**src/rtl/irq_pkg.sv**
```systemverilog
// Shared definitions for the interrupt controller: register map, FSM encoding
// and default sizing.
package irq_pkg;

  localparam int NUM_IRQ_DEF = 24;
  localparam int VEC_W_DEF   = 5;

  localparam logic [2:0] REG_MASK_LO = 3'd0;
  localparam logic [2:0] REG_MASK_HI = 3'd1;
  localparam logic [2:0] REG_EDGE_LO = 3'd2;
  localparam logic [2:0] REG_EDGE_HI = 3'd3;
  localparam logic [2:0] REG_PEND_LO = 3'd4;
  localparam logic [2:0] REG_PEND_HI = 3'd5;
  localparam logic [2:0] REG_STATUS  = 3'd6;

  typedef enum logic [1:0] {
    IDLE    = 2'd0,
    REQ     = 2'd1,
    SERVICE = 2'd2
  } irq_state_e;

endpackage

```
**src/rtl/irq_priority_encoder.sv**
```systemverilog
// Combinational priority encoder: the lowest set bit wins, index 0 is the
// highest priority.
module irq_priority_encoder #(
  parameter int N = 24,
  parameter int W = 5
) (
  input  logic [N-1:0] req_i,
  output logic         valid_o,
  output logic [W-1:0] index_o
);

  always_comb begin
    valid_o = |req_i;
    index_o = '0;
    // Scan downward so the lowest set index is the last one written.
    for (int i = N - 1; i >= 0; i--) begin
      if (req_i[i]) index_o = W'(i);
    end
  end

endmodule

```
**src/rtl/irq_controller.sv**
```systemverilog
// Prioritised interrupt controller: synchronises the lines, keeps pending
// state, and runs the request/ack/service/done handshake towards the core.
module irq_controller
  import irq_pkg::*;
#(
  parameter int NUM_IRQ = NUM_IRQ_DEF,
  parameter int VEC_W   = VEC_W_DEF
) (
  input  logic               clk,
  input  logic               rst,
  input  logic [NUM_IRQ-1:0] irq,
  input  logic [2:0]         reg_addr,
  input  logic               reg_wr,
  input  logic [11:0]        reg_wdata,
  output logic [11:0]        reg_rdata,
  output logic               int_req,
  input  logic               int_ack,
  output logic [VEC_W-1:0]   int_vector,
  input  logic               int_done,
  output logic               in_service,
  output irq_state_e         dbg_state
);

  // Handshake: int_req is held until int_ack (one-cycle pulse) is seen in
  // REQ; in_service is held from the accepting edge until the int_done pulse.

  logic [NUM_IRQ-1:0] sync1_q, sync2_q, sprev_q;
  logic [NUM_IRQ-1:0] mask_q, mask_d;
  logic [NUM_IRQ-1:0] edge_q, edge_d;
  logic [NUM_IRQ-1:0] pend_q, pend_d;
  logic [NUM_IRQ-1:0] rise, clr, ack_clr, eligible;

  logic [23:0] mask_w, edge_w, pend_w;
  logic [23:0] mask_nx, edge_nx, w1c_w;
  logic [11:0] status_w;

  irq_state_e         state_q;
  logic               req_q, svc_q;
  logic [VEC_W-1:0]   vec_q;
  logic               win_valid;
  logic [VEC_W-1:0]   win_idx;
  logic               accept;

  // Register view padded to 24 bits; lines at or above NUM_IRQ read 0.
  always_comb begin
    mask_w = '0;
    edge_w = '0;
    pend_w = '0;
    mask_w[NUM_IRQ-1:0] = mask_q;
    edge_w[NUM_IRQ-1:0] = edge_q;
    pend_w[NUM_IRQ-1:0] = pend_q;
  end

  always_comb begin
    mask_nx = mask_w;
    edge_nx = edge_w;
    w1c_w   = '0;
    if (reg_wr) begin
      case (reg_addr)
        REG_MASK_LO: mask_nx[11:0]  = reg_wdata;
        REG_MASK_HI: mask_nx[23:12] = reg_wdata;
        REG_EDGE_LO: edge_nx[11:0]  = reg_wdata;
        REG_EDGE_HI: edge_nx[23:12] = reg_wdata;
        REG_PEND_LO: w1c_w[11:0]    = reg_wdata;
        REG_PEND_HI: w1c_w[23:12]   = reg_wdata;
        default: ;
      endcase
    end
    mask_d = mask_nx[NUM_IRQ-1:0];
    edge_d = edge_nx[NUM_IRQ-1:0];
  end

  irq_priority_encoder #(
    .N (NUM_IRQ),
    .W (VEC_W)
  ) u_prio (
    .req_i   (eligible),
    .valid_o (win_valid),
    .index_o (win_idx)
  );

  assign eligible = pend_q & mask_q;
  assign accept   = (state_q == REQ) && int_ack && win_valid;
  assign rise     = sync2_q & ~sprev_q;
  assign ack_clr  = accept ? (NUM_IRQ'(1) << win_idx) : '0;
  assign clr      = w1c_w[NUM_IRQ-1:0] | ack_clr;

  // Edge lines: a rising edge beats a same-cycle clear. Level lines mirror s.
  assign pend_d = (edge_q & (rise | (pend_q & ~clr))) | (~edge_q & sync2_q);

  always_ff @(posedge clk or posedge rst) begin
    if (rst) begin
      sync1_q <= '0;
      sync2_q <= '0;
      sprev_q <= '0;
      mask_q  <= '0;
      edge_q  <= '0;
      pend_q  <= '0;
    end else begin
      sync1_q <= irq;
      sync2_q <= sync1_q;
      sprev_q <= sync2_q;
      mask_q  <= mask_d;
      edge_q  <= edge_d;
      pend_q  <= pend_d;
    end
  end

  always_ff @(posedge clk or posedge rst) begin
    if (rst) begin
      state_q <= IDLE;
      req_q   <= 1'b0;
      svc_q   <= 1'b0;
      vec_q   <= '0;
    end else begin
      case (state_q)
        IDLE: begin
          if (win_valid) begin
            req_q   <= 1'b1;
            state_q <= REQ;
          end
        end
        REQ: begin
          // A withdrawn request takes precedence over a late ack.
          if (!win_valid) begin
            req_q   <= 1'b0;
            state_q <= IDLE;
          end else if (int_ack) begin
            vec_q   <= win_idx;
            req_q   <= 1'b0;
            svc_q   <= 1'b1;
            state_q <= SERVICE;
          end
        end
        SERVICE: begin
          if (int_done) begin
            svc_q   <= 1'b0;
            state_q <= IDLE;
          end
        end
        default: begin
          req_q   <= 1'b0;
          svc_q   <= 1'b0;
          state_q <= IDLE;
        end
      endcase
    end
  end

  assign int_req    = req_q;
  assign in_service = svc_q;
  assign int_vector = vec_q;
  assign dbg_state  = state_q;

  always_comb begin
    status_w      = '0;
    status_w[0]   = req_q;
    status_w[1]   = svc_q;
    status_w[6:2] = 5'(vec_q);
  end

  always_comb begin
    case (reg_addr)
      REG_MASK_LO: reg_rdata = mask_w[11:0];
      REG_MASK_HI: reg_rdata = mask_w[23:12];
      REG_EDGE_LO: reg_rdata = edge_w[11:0];
      REG_EDGE_HI: reg_rdata = edge_w[23:12];
      REG_PEND_LO: reg_rdata = pend_w[11:0];
      REG_PEND_HI: reg_rdata = pend_w[23:12];
      REG_STATUS:  reg_rdata = status_w;
      default:     reg_rdata = '0;
    endcase
  end

endmodule

```
**config.mk**
```make
export PLATFORM = ihp-sg13g2
export DESIGN_NAME = irq_controller
export DESIGN_NICKNAME = d
export VERILOG_FILES = /design/src/rtl/irq_pkg.sv /design/src/rtl/irq_priority_encoder.sv /design/src/rtl/irq_controller.sv
export SDC_FILE = /design/constraint.sdc
export NUM_CORES = 1
export LEC_CHECK = 0
export ABC_AREA = 1
export BUFFER_PORTS_ARGS = -buffer_cell sg13g2_buf_2
export CORE_MARGIN = 25
export CORE_UTILIZATION = 25
export CTS_BUF_LIST = sg13g2_buf_4
export CTS_CLUSTER_DIAMETER = 60
export DETAILED_ROUTE_END_ITERATION = 6
export HOLD_SLACK_MARGIN = 0.03
export PLACE_DENSITY = 0.47
export SYNTH_ARGS = -nofsm -noshare
export SYNTH_HDL_FRONTEND = slang
export SYNTH_SLANG_ARGS = --single-unit
```
**constraint.sdc**
```tcl
create_clock -name clk -period 3.4 [get_ports clk]
set_clock_uncertainty 0.15 [all_clocks]
set_input_delay 0 -clock clk [delete_from_list [all_inputs] [get_ports clk]]
set_output_delay 0 -clock clk [all_outputs]
set_load 0.005 [all_outputs]
```
Yosys cells after proc, flatten, opt, wreduce, memory -nomap -nowiden. Cells that the tools add are included.

Register bits after elaboration: 153. Bits in latches: 0. Memory bits (writable): 0. ROM bits: 0. Output and inout port bits: 21. Word-level logic and storage cells: 94. Memories kept: 0.

Add/sub/neg operators: 0. Multipliers: 0. Divide/modulo/power cells: 0. $lt $le $gt $ge: 0. Eq/ne operators: 13. Shift-type cells: 1. Mux-type cells: 42. Bitwise operators: 13. Reduce and logical (&&, ||, !) cells: 13.

Operator list (count): 24-bit AND (5); 5-bit 2-to-1 mux (24); 12-bit one-hot mux with 7 select lines (1); 24-bit inverter (3); 24-bit bitwise OR (3); 24-bit 2-to-1 mux (2); 12-bit 2-to-1 mux (2); 24-bit OR reduction (1); 1-bit by 5-bit << shifter with 24-bit output, first input constant (1); 3-bit == test, second input constant (3); 3-bit AND reduction (3); 2-bit 2-to-1 mux (4); 2-bit != test, second input constant (4); 2-bit AND reduction (4); 3-bit by 2-bit == test with 1-bit output, second input constant (2); 1-bit 2-to-1 mux (6); 1-bit one-hot mux with 3 select lines (2); 2-bit one-hot mux with 3 select lines (1); 4-bit AND reduction (1); 3-bit by 1-bit == test with 1-bit output, second input constant (1); 3-bit zero test (1); 3-bit != test, second input constant (1); 2-bit by 1-bit == test with 1-bit output, second input constant (1); 2-bit == test, second input constant (1); 3 further kinds (5).

Depth between registers and ports, before layout. Gate-level depths: netlist (run 1).

Depth after elaboration: 33. Gate-level depth with buffers: 27. Gate-level depth less buffers: 27.

Modules after synthesis. From an unflattened synthesis (run 1), not the netlist that was laid out.

Cells, all modules: 826. Area total of the unflattened synthesis: 12951.1 µm².

By module, submodules not included: irq_controller (times used 1, cells an instance 750, area an instance 12274.3 µm²); irq_priority_encoder (times used 1, cells an instance 76, area an instance 676.8 µm²).

Worst setup path before layout (run 1). OpenSTA, ideal clock, no wires.

Kind: reg2reg. Start: register pend_q[23]. End: register pend_q[17]. Arrival time: 1.375 ns. Setup slack: 1.756 ns. Cell stages (with the launch flop): 28. Clock period less this slack: 1.644 ns. Cell sequence: dfrbpq_1 -> nand2_2 -> inv_2 -> nand2_2 -> nand2_2 -> nand2_2 -> nand2_2 -> nand2_2 -> nand2_2 -> nand2_2 -> nand2_2 -> nand2_2 -> nand2_2 -> nand2_2 -> nand2_2 -> nand2_2 -> nand2_2 -> nand2_2 -> nand2_2 -> nand2_2 -> nand2_2 -> nand2_2 -> nand2_2 -> nand3_1 -> nor2_2 -> nand3_1 -> nand2_1 -> nand2b_2.

Word-level cells in the longest chain between the ends: 33.

RTL lines: start: declaration (RTL line irq_controller.sv:30) `logic [NUM_IRQ-1:0] pend_q, pend_d;`; start signal: assignment (RTL line irq_controller.sv:105) `pend_q <= pend_d;`; 24-bit AND * (RTL line irq_controller.sv:82) `assign eligible = pend_q & mask_q;`; 5-bit 2-to-1 mux (24 in series) (RTL line irq_priority_encoder.sv:17) `if (req_i[i]) index_o = W'(i);`; 1-bit by 5-bit << shifter with 24-bit output (RTL line irq_controller.sv:85) `assign ack_clr = accept ? (NUM_IRQ'(1) << win_idx) : '0;`; 24-bit 2-to-1 mux * (RTL line irq_controller.sv:85); 24-bit bitwise OR * (RTL line irq_controller.sv:86) `assign clr = w1c_w[NUM_IRQ-1:0] | ack_clr;`; 24-bit inverter * (RTL line irq_controller.sv:89) `assign pend_d = (edge_q & (rise | (pend_q & ~clr))) | (~edge_q & sync2_q);`; 24-bit AND * (RTL line irq_controller.sv:89); 24-bit bitwise OR * (RTL line irq_controller.sv:89); 24-bit AND * (RTL line irq_controller.sv:89); 24-bit bitwise OR * (RTL line irq_controller.sv:89); net pend_d[17] (RTL line irq_controller.sv:30).

The timed path passes the listed nets; every way through them passes the cells marked *. A chain may end at the register's enable or synchronous reset.

Final worst setup path (run 1).
Start: register pend_q[19]. End: register pend_q[19].

Word-level cells in the longest chain between the ends: 29.

RTL lines (RTL line): 24-bit AND (irq_controller.sv:82); 5-bit 2-to-1 mux (20 in series) (irq_priority_encoder.sv:17); 1-bit by 5-bit << shifter with 24-bit output (irq_controller.sv:85); 24-bit 2-to-1 mux (irq_controller.sv:85); 24-bit bitwise OR (irq_controller.sv:86); 24-bit inverter (irq_controller.sv:89); 24-bit AND * (irq_controller.sv:89); 24-bit bitwise OR * (irq_controller.sv:89); 24-bit AND * (irq_controller.sv:89); 24-bit bitwise OR * (irq_controller.sv:89); net pend_d[19] (irq_controller.sv:30).

Marks and branches as above.

==> flow_metrics.env, run 1 <==
export IMPL_cts_root_buf="buf_4"
export IMPL_synth_area_per_cell_um2=17.95
export IMPL_hold_end="sync2_q[3]"
export IMPL_synth_commonest_cells="153 x dfrbpq_1, 120 x nand2_1, 71 x inv_1"
export IMPL_drtIter0Drc=226
export IMPL_synth_area_top_cells="dfrbpq_1 63%, nand2_1 7.4%, o21ai_1 5.0%, nand3_1 3.4%, nand2_2 3.3%"
export IMPL_rows=57
export IMPL_synth_warnings=1
export IMPL_leakagePower_nw=2084
export IMPL_maxSlewViolCount=0
export IMPL_rsz0062_at_grt="no"
export IMPL_wl_per_cell_um=31.23
export IMPL_worstReg2RegEnd="pend_q[19]"
export IMPL_overflow=0
export IMPL_antenna_cells=0
export IMPL_netlist_area_um2=11850
export IMPL_setup_violations_final=0
export IMPL_cts_resized=0
export IMPL_critPathMaxStageDelay_ps=200
export IMPL_worst_pin_slew_ps=652.5
export IMPL_die_w_um=267.7
export IMPL_cp_cell_sequence="nand2_1 > nand2_1 > nand2b_1 > a21oi_1 > o21ai_1 > a21oi_1 > o21ai_1 > nand2_2 > inv_1 > nand3_1 > nor2_2 > nand3_1 > nand4_1 > nand2b_1"
export IMPL_p_per_area_nw_per_um2=306.2
export IMPL_critPathTopFamily="simple AND/OR/NAND/NOR gates"
export IMPL_hold_path_class="register to register"
export IMPL_cp_buffers_inverters=1
export IMPL_critPathLaunchType="register"
export IMPL_place_hpwl_um=21000
export IMPL_worstReg2RegStart="pend_q[19]"
export IMPL_die_h_um=267.7
export IMPL_drc=0
export IMPL_first_pass_iters=5
export IMPL_yosysSeqAreaShare_pct=63.26
export IMPL_slowest_stage="dfrbpq_1"
export IMPL_first_global_vias=5635
export IMPL_holdPathStages=0
export IMPL_cts_buffers_inserted=49
export IMPL_yosysUniqueCellTypes=22
export IMPL_numPortBuffers=64
export IMPL_cp_num_cells=14
export IMPL_min_from="sync1_q[3]"
export IMPL_crit_required_ps=3530
export IMPL_post_drt_via_cell_ratio=5.950
export IMPL_multi_input_area_um2=3792
export IMPL_peakVddDrop_uv=5310
export IMPL_clk_pin_slew_ps=40
export IMPL_finalCriticalPeriod_ps=1963
export IMPL_tritoncts="built"
export IMPL_p_total_mw=4.471
export IMPL_outcome="finished, violations left"
export IMPL_ant_nets=0
export IMPL_r2r_slack_ps=1440
export IMPL_cp_end_kind="register"
export IMPL_core_area_um2=46750
export IMPL_wl_um=27670
export IMPL_grt_pass1_wl_um=41460
export IMPL_dieArea_um2=71670
export IMPL_gp_congestion=0.4951
export IMPL_critPathKind="register to register"
export IMPL_synth_compound_area_share_pct=11.11
export IMPL_grt_max_degree=17
export IMPL_synth_xor_area_share_pct=0
export IMPL_fmax_ghz=0.5095
export IMPL_clock_sinks=153
export IMPL_synth_comb_area_leader="simple AND/OR/NAND/NOR gates"
export IMPL_cts_setup_buffers=0
export IMPL_grt_total_usage_pct=5.131
export IMPL_yosys_area_share_simple_pct=20.89
export IMPL_drv_fanout=1
export IMPL_yosysMostFrequentCell="dfrbpq_1"
export IMPL_via_count=5272
export IMPL_htreeDepth=5
export IMPL_critPathMaxFanout=4
export IMPL_finalSetupTns_ps=0
export IMPL_synthesis_instances=660
export IMPL_ff2ff_path_depth=14
export IMPL_taps=0
export IMPL_insertion_delay_ps=400
export IMPL_synth_mux_area_share_pct=0
export IMPL_antenna_found_initial=0
export IMPL_ys_ff_latch=153
export IMPL_syn_num_nets=704
export IMPL_cp_arrival_ps=2090
export IMPL_cts_hold_buf=72
export IMPL_ys_flop_type="dfrbpq_1"
export IMPL_fin_nets=925
export IMPL_final_layout_size_suffix_gt1_share_pct=18.85
export IMPL_ioPinCount=65
export IMPL_yosys_area_top_type_share_pct=63.26
export IMPL_initial_utilization_pct=25.35
export IMPL_post_route_period_util_pct=57.72
export IMPL_violations="fanout limit"
export IMPL_synth_largest_area_cell="dfrbpq_1"
export IMPL_fillerInstances=3111
export IMPL_cap_violations=0
export IMPL_syn_to_final_growth_pct=23.21
export IMPL_hold_violations=0
export IMPL_slew_headroom_pct=73.98
export IMPL_clock_path_buffers=3
export IMPL_seqCellArea_um2=7495
how the worst max path moves through the flow:
stage                    start      endpoint  slack (ps)
floorplan                  rst  dbg_state[0]         440
detailed placement  pend_q[23]     pend_q[1]        1450
finish              pend_q[19]    pend_q[19]        1440
global route        mask_q[19]     pend_q[3]        1210
global placement    pend_q[23]     pend_q[1]        1430
CTS                 pend_q[23]     pend_q[1]        1430
where the power goes:
group          total (mW)  switching (mW)  internal (mW)
clock network       0.998           0.464          0.532
logic               0.642           0.377          0.264
registers            2.83           0.138           2.69
placed cells by master, fill, tap and decap left out, types with 22 or more instances in the layout:
master | synthesis | layout
buf_4 | 0 | 49
buf_2 | 1 | 64
dlygate4sd3_1 | 0 | 72
a22oi_1 | 35 | 35
nand2_2 | 36 | 36
dfrbpq_1 | 153 | 153
a21oi_1 | 22 | 22
nand2_1 | 120 | 120
buf_1 | 19 | 54
o21ai_1 | 65 | 65
inv_1 | 71 | 78
nand3_1 | 45 | 45
cells by family after synthesis:
family / after synthesis
compound gates: 133
buf+inv: 95
flops: 153
simple gates: 279
registers in the layout (all words and copies together), names as in the netlist, 2 cells and up:
register / cells
sync2_q: 24
dbg_state: 2
sync1_q: 24
pend_q: 24
int_vector: 5
sprev_q: 24
edge_q: 24
mask_q: 24
per-layer routing:
metal	vias to the layer above	wire (um)	track usage, %
Metal1	2782	-	-
Metal2	2397	13920	11.80
Metal3	93	13210	8.937
Metal4	0	544	0.04752
Metal5	-	0	0
final cells by class:
| cell class | count | share of cell area, % |
|---|---|---|
| clock buffer | 49 | 4.871 |
| sequential | 153 | 51.34 |
| multi-input combinational | 412 | 25.97 |
| timing repair buffer | 190 | 14.71 |
| clock inverter | 7 | 0.2610 |
| inverter | 75 | 2.846 |
metrics by stage:
stage	hold slack (ps)	utilization [%]	worst slack (ps)	std cells	instance area (um2)
2_1_floorplan	-117.8	-	435.9	660	11850
3_3_place_gp	-58.81	27.12	1434	758	12680
3_5_place_dp	-58.61	27.12	1448	758	12680
4_1_cts	45.19	31.23	1428	886	14600
5_1_grt	43.93	31.23	1212	886	14600
6_report	41.10	31.23	1437	886	14600
Power figures use the tool's default switching activity.
==> inputs of run 2 (changes only) <==
--- a/config.mk
+++ b/config.mk
@@ -5,7 +5,7 @@
 export SDC_FILE = /design/constraint.sdc
 export NUM_CORES = 1
 export LEC_CHECK = 0
-export ABC_AREA = 1
+export ABC_AREA = 0
 export BUFFER_PORTS_ARGS = -buffer_cell sg13g2_buf_2
 export CORE_MARGIN = 25
 export CORE_UTILIZATION = 25
@@ -13,7 +13,7 @@
 export CTS_CLUSTER_DIAMETER = 60
 export DETAILED_ROUTE_END_ITERATION = 6
 export HOLD_SLACK_MARGIN = 0.03
-export PLACE_DENSITY = 0.47
+export PLACE_DENSITY = 0.48
 export SYNTH_ARGS = -nofsm -noshare
 export SYNTH_HDL_FRONTEND = slang
 export SYNTH_SLANG_ARGS = --single-unit
==> constraint.sdc (replaced) <==
create_clock -name clk -period 1.75 [get_ports clk]
set_clock_uncertainty 0.15 [all_clocks]
set_input_delay 0 -clock clk [delete_from_list [all_inputs] [get_ports clk]]
set_output_delay 0 -clock clk [all_outputs]
set_load 0.005 [all_outputs]
==> run 2 against run 1 <==
- the run still ends with fanout limit unresolved
- first-iteration DRC count shrank 2.2%
- via count shrank 2.6%
- largest power group unchanged
- non-clock buffer count grew 35
- critical endpoint is now pend_q[16]
- worst setup slack lost 1400 ps
- sequential power grew 99%
==> flow_metrics.env, run 2 <==
export IMPL_gp_congestion=0.4949
export IMPL_clock_sinks=153
export IMPL_numPortBuffers=64
export IMPL_critPathMaxFanout=4
export IMPL_final_common_cell="dfrbpq_1"
export IMPL_die_h_um=268.3
export IMPL_slowest_stage="a22oi_1"
export IMPL_insertion_delay_ps=400
export IMPL_via_count=5135
export IMPL_grt_pass1_wl_um=42420
export IMPL_wl_um=28480
export IMPL_htreeDepth=5
export IMPL_synth_area_top_cells="dfrbpq_1 63%, mux2_1 9.6%, nand2_1 5.5%, a22oi_1 3.0%, o21ai_1 2.9%"
export IMPL_violations="fanout limit"
export IMPL_ant_nets=0
export IMPL_wl_per_cell_um=34.82
export IMPL_critPathLaunchType="register"
export IMPL_whs_ps=41.47
export IMPL_place_hpwl_um=21460
export IMPL_synth_commonest_cells="153 x dfrbpq_1, 91 x nand2_1, 63 x mux2_1"
export IMPL_leakagePower_nw=2080
export IMPL_core_area_um2=46850
export IMPL_wl_metal3_um=13770
export IMPL_drv_fanout=1
export IMPL_tritoncts="built"
export IMPL_die_w_um=268.3
export IMPL_fin_nets=857
export IMPL_wl_metal2_um=14360
export IMPL_grt_max_degree=17
export IMPL_cp_end_kind="register"
export IMPL_netlist_area_um2=11910
export IMPL_outcome="finished, violations left"
export IMPL_finalSetupTns_ps=0
export IMPL_syn_to_final_growth_pct=25.40
export IMPL_crit_required_ps=1880
export IMPL_post_route_period_util_pct=95.91
export IMPL_initial_utilization_pct=25.42
export IMPL_ys_flop_type="dfrbpq_1"
export IMPL_rows=57
export IMPL_yosysUniqueCellTypes=29
export IMPL_first_pass_iters=4
export IMPL_synth_largest_area_cell="dfrbpq_1"
export IMPL_yosysMostFrequentCell="dfrbpq_1"
export IMPL_taps=0
export IMPL_hold_violations=0
export IMPL_synthesis_instances=557
export IMPL_hold_path_class="register to register"
export IMPL_drc=0
export IMPL_finalCriticalPeriod_ps=1678
export IMPL_rsz0062_at_grt="no"
export IMPL_yosysSeqAreaShare_pct=62.94
export IMPL_p_per_area_nw_per_um2=613.9
export IMPL_slew_headroom_pct=82.77
export IMPL_critPathKind="register to register"
export IMPL_ys_ff_latch=153
export IMPL_peakVddDrop_uv=5963
export IMPL_clock_path_buffers=3
export IMPL_routed_wl_metal4_um=358
export IMPL_cp_arrival_ps=1810
export IMPL_p_total_mw=9.168
export IMPL_final_layout_size_suffix_gt1_share_pct=16.14
export IMPL_dieArea_um2=71970
export IMPL_setup_violations_final=0
export IMPL_antenna_cells=0
export IMPL_clk_pin_slew_ps=40
export IMPL_post_drt_via_cell_ratio=6.278
export IMPL_cts_buffers_inserted=49
export IMPL_cp_cell_sequence="a22oi_1 > and2_1 > nand3_1 > nor3_2 > nand2b_2 > or4_1 > a21o_1"
export IMPL_drtIter0Drc=221
export IMPL_fmax_ghz=0.5958
export IMPL_overflow=0
export IMPL_syn_num_nets=601
export IMPL_maxSlewViolCount=0
export IMPL_post_route_util_pct=31.88
export IMPL_yosys_area_top_type_share_pct=62.94
export IMPL_mostFrequentLayoutCells="152 x dfrbpq_1, 91 x nand2_1, 86 x buf_1"
export IMPL_ioPinCount=65
export IMPL_first_global_vias=5582
export IMPL_critPathMaxStageDelay_ps=260
export IMPL_worst_pin_slew_ps=432.0
export IMPL_cts_root_buf="buf_4"
export IMPL_antenna_found_initial=0
export IMPL_synth_warnings=1
export IMPL_synth_area_per_cell_um2=21.38
export IMPL_cap_violations=0
export IMPL_grt_total_usage_pct=5.254
-- run 2: repair_timing --
item | 4_1_cts | 5_1_grt
setup endpoints to repair | 0 | 19
hold buffers | 67 | 0
setup buffers | 0 | 4
gates resized for setup | 0 | 3
endpoints found under the hold margin | 119 | 0
-- run 2: final timing paths --
path / start / endpoint / slack, ps / depth (start not counted)
max: pend_q[7] / pend_q[16] / 70 / 7
min: sync1_q[1] / sync2_q[1] / 40 / 0
max reg2reg: pend_q[7] / pend_q[16] / 70 / 7
min reg2reg: sync1_q[1] / sync2_q[1] / 40 / 0
max in group asynchronous: rst / sync1_q[21] / 720 / 5
min in group asynchronous: rst / pend_q[14] / 120 / 3
-- run 2: worst max-delay path: cells and delay by family (launching register included) --
family             cells  cell delay (ps)
AOI/OAI and AO/OA      2              370
DFF                    1              210
and+or+nand+nor        5              820
-- run 2: metal layers --
metal   global-route usage [%]  share of wire, %  vias to the layer above
Metal1                       -                 -                     2640
Metal2                   12.03                50                     2416
Metal3                   9.209                48                       79
Metal4                 0.03569               1.3                        0
Metal5                       0                 0                        -
-- run 2: report_power, final --
group	internal (mW)	switching (mW)
Combinational	0.794	0.793
Clock	1.03	0.902
Sequential	5.31	0.337
-- run 2: final cells by class --
| type | instances | area (um2) |
|---|---|---|
| repair buffers | 225 | 2406 |
| clock buffers | 49 | 711.2 |
| fillers | 3065 | 31920 |
| clock inverters | 7 | 38.10 |
| inverters | 16 | 88.91 |
| flip-flops and latches | 153 | 7497 |
| multi-input cells | 368 | 4193 |
-- run 2: through the flow --
stage	cell area (um2)	setup slack (ps)	std cells
4_1_cts	14890	24.62	814
3_3_place_gp	13040	49.17	691
6_report	14930	71.59	818
3_5_place_dp	13040	14.94	691
2_1_floorplan	11910	62.84	557
5_1_grt	14930	0.1754	818
-- run 2: cell families (layout without fill, tap and decap cells) --
group	count (synthesis)	after routing	share of synthesized area [%]
simple gates	177	177	12.52
compound gates	121	121	10.72
buf+inv	36	297	1.981
mux	70	70	11.84
flops	153	153	62.94
==> inputs of run 3 (changes only) <==
--- a/config.mk
+++ b/config.mk
@@ -13,7 +13,7 @@
 export CTS_CLUSTER_DIAMETER = 60
 export DETAILED_ROUTE_END_ITERATION = 6
 export HOLD_SLACK_MARGIN = 0.03
-export PLACE_DENSITY = 0.48
+export PLACE_DENSITY = 0.52
 export SYNTH_ARGS = -nofsm -noshare
 export SYNTH_HDL_FRONTEND = slang
 export SYNTH_SLANG_ARGS = --single-unit
==> run 3 against run 2 <==
- the run still ends with fanout limit unresolved
- core utilization increased by 0.26 points
- fmax is 1.4% higher
- hold slack is essentially flat
- global-route usage is 0.093 points lower
- via count rose by 0.78%
- combinational power grew 5%
- die area did not move
- final cell count up 1.6%
- critical path depth up 2
- final area rose by 0.80%
- sequential power is essentially flat
==> flow_metrics.env, run 3 (synthesis gave the netlist of run 2 again) <==
export IMPL_outcome="finished, violations left"
export IMPL_violations="fanout limit"
export IMPL_fmax_ghz=0.6039
export IMPL_critPathTopFamily="compound AO/OA/AOI/OAI gates"
export IMPL_post_route_period_util_pct=94.63
export IMPL_die_w_um=268.3
export IMPL_cap_violations=0
export IMPL_critPathLaunchType="register"
export IMPL_cts_root_buf="buf_4"
export IMPL_fin_cells=831
export IMPL_critPathKind="register to register"
export IMPL_dp_cells=708
export IMPL_finalCriticalPeriod_ps=1656
export IMPL_numPortBuffers=64
export IMPL_antenna_found_initial=0
export IMPL_syn_to_final_growth_pct=26.40
export IMPL_drv_fanout=1
export IMPL_wl_per_cell_um=33.79
export IMPL_htreeDepth=5
export IMPL_core_area_um2=46850
export IMPL_critPathMaxFanout=7
export IMPL_mostFrequentLayoutCells="153 x dfrbpq_1, 93 x buf_1, 90 x nand2_1"
export IMPL_antenna_cells=0
export IMPL_clock_sinks=153
export IMPL_place_hpwl_um=21810
export IMPL_wl_metal3_um=13850
export IMPL_clock_path_buffers=3
export IMPL_first_pass_iters=5
export IMPL_grt_total_usage_pct=5.161
export IMPL_post_drt_via_cell_ratio=6.227
export IMPL_insertion_delay_ps=390
export IMPL_fin_nets=870
export IMPL_final_layout_size_suffix_gt1_share_pct=17.21
export IMPL_pwr_share_seq_pct=61.0
export IMPL_worst_pin_slew_ps=330.8
export IMPL_final_common_cell="dfrbpq_1"
export IMPL_grt_max_degree=17
export IMPL_leakagePower_nw=2073
export IMPL_wl_um=28080
export IMPL_tritoncts="built"
export IMPL_post_route_util_pct=32.13
export IMPL_p_switching_mw=2.031
export IMPL_dieArea_um2=71970
export IMPL_switching_share_pct=22.08
export IMPL_wl_metal2_um=13410
export IMPL_initial_utilization_pct=25.42
export IMPL_peakVddDrop_uv=9113
export IMPL_rsz0062_at_grt="yes"
export IMPL_clk_pin_slew_ps=40
export IMPL_hold_violations=0
export IMPL_overflow=0
export IMPL_routed_wl_metal4_um=825
export IMPL_via_count=5175
export IMPL_slowest_stage="dfrbpq_1"
export IMPL_rows=57
export IMPL_first_global_vias=5570
export IMPL_gp_congestion=0.4847
export IMPL_cp_cell_sequence="buf_1 > and2_1 > a22oi_1 > a21o_1 > a221oi_1 > nor2_2 > buf_1 > nor3_1 > o21ai_1"
export IMPL_drtIter0Drc=280
export IMPL_setup_violations_final=0
export IMPL_grt_pass1_wl_um=41700
export IMPL_hold_path_class="input pin to register"
export IMPL_taps=0
export IMPL_cp_buffers_inverters=2
export IMPL_clock_power_share_pct=20.7
export IMPL_cp_arrival_ps=1780
export IMPL_cp_end_kind="register"
export IMPL_ioPinCount=65
export IMPL_cts_buffers_inserted=49
export IMPL_ant_nets=0
export IMPL_p_per_area_nw_per_um2=610.8
export IMPL_crit_required_ps=1880
export IMPL_drc=0
export IMPL_path_common_cell="buf_1"
export IMPL_slew_headroom_pct=86.81
export IMPL_maxSlewViolCount=0
export IMPL_p_int_mw=7.162
export IMPL_critPathMaxStageDelay_ps=210
export IMPL_die_h_um=268.3
export IMPL_p_comb_share_pct=18.2
## run 3: path summary, 6_finish.rpt
check / startpoint / end / slack (ps) / cells after the start
worst max-delay path: pend_q[20] / pend_q[14] / 90 / 9
worst min-delay path: reg_addr[0] / edge_q[8] / 40 / 4
worst max register to register: pend_q[20] / pend_q[14] / 90 / 9
worst min register to register: sync1_q[16] / sync2_q[16] / 40 / 0
max in group asynchronous: rst / mask_q[1] / 800 / 6
min in group asynchronous: rst / sync2_q[2] / 80 / 3
## run 3: timing repair
action	CTS	global route
setup endpoints to repair	0	16
hold buffers	64	0
endpoints found under the hold margin	159	0
setup buffers	0	3
resized for setup	0	5
## run 3: cell type report
cell class	count	area [um2]
Clock inverter	7	38.10
Clock buffer	49	711.2
Multi-Input combinational cell	368	4211
Timing Repair Buffer	238	2509
Fill cell	3058	31800
Inverter	16	88.91
Sequential cell	153	7495
## run 3: layer usage
metal,vias to the layer above,share of wire [%],global-route usage (%)
Metal1,2661,-,-
Metal2,2393,48,11.42
Metal3,121,49,9.308
Metal4,0,2.9,0.09516
Metal5,-,0,0
## run 3: power groups by stage
stage	Combinational [mW]	Sequential (mW)	Clock, mW
6_report	1.67	5.61	1.91
2_1_floorplan	0.889	5.57	0
3_3_place_gp	1.56	5.66	0
4_1_cts	1.65	5.61	1.94
5_1_grt	1.85	5.67	2.11
3_5_place_dp	1.56	5.66	0
## run 3: worst register-to-register path, stage delays in order (launching register included)
cell	delay, ps
dfrbpq_1	210
buf_1	110
and2_1	110
a22oi_1	80
a21o_1	150
a221oi_1	190
nor2_2	150
buf_1	140
nor3_1	180
o21ai_1	80
## run 3: through the flow
step / TNS, ps / total power [mW] / cell area, um2 / setup WS (ps) / hold WS [ps]
after global routing: -16.79 / 9.624 / 15050 / -16.79 / 38.83
final: 0 / 9.195 / 15050 / 94.04 / 41.11
after CTS: 0 / 9.213 / 15000 / 9.283 / 37.89
after global placement: 0 / 7.219 / 13200 / 41.02 / -58.22
after detailed placement: 0 / 7.217 / 13200 / 36.75 / -58.65
after floorplan: 0 / 6.463 / 11910 / 62.84 / -117.8
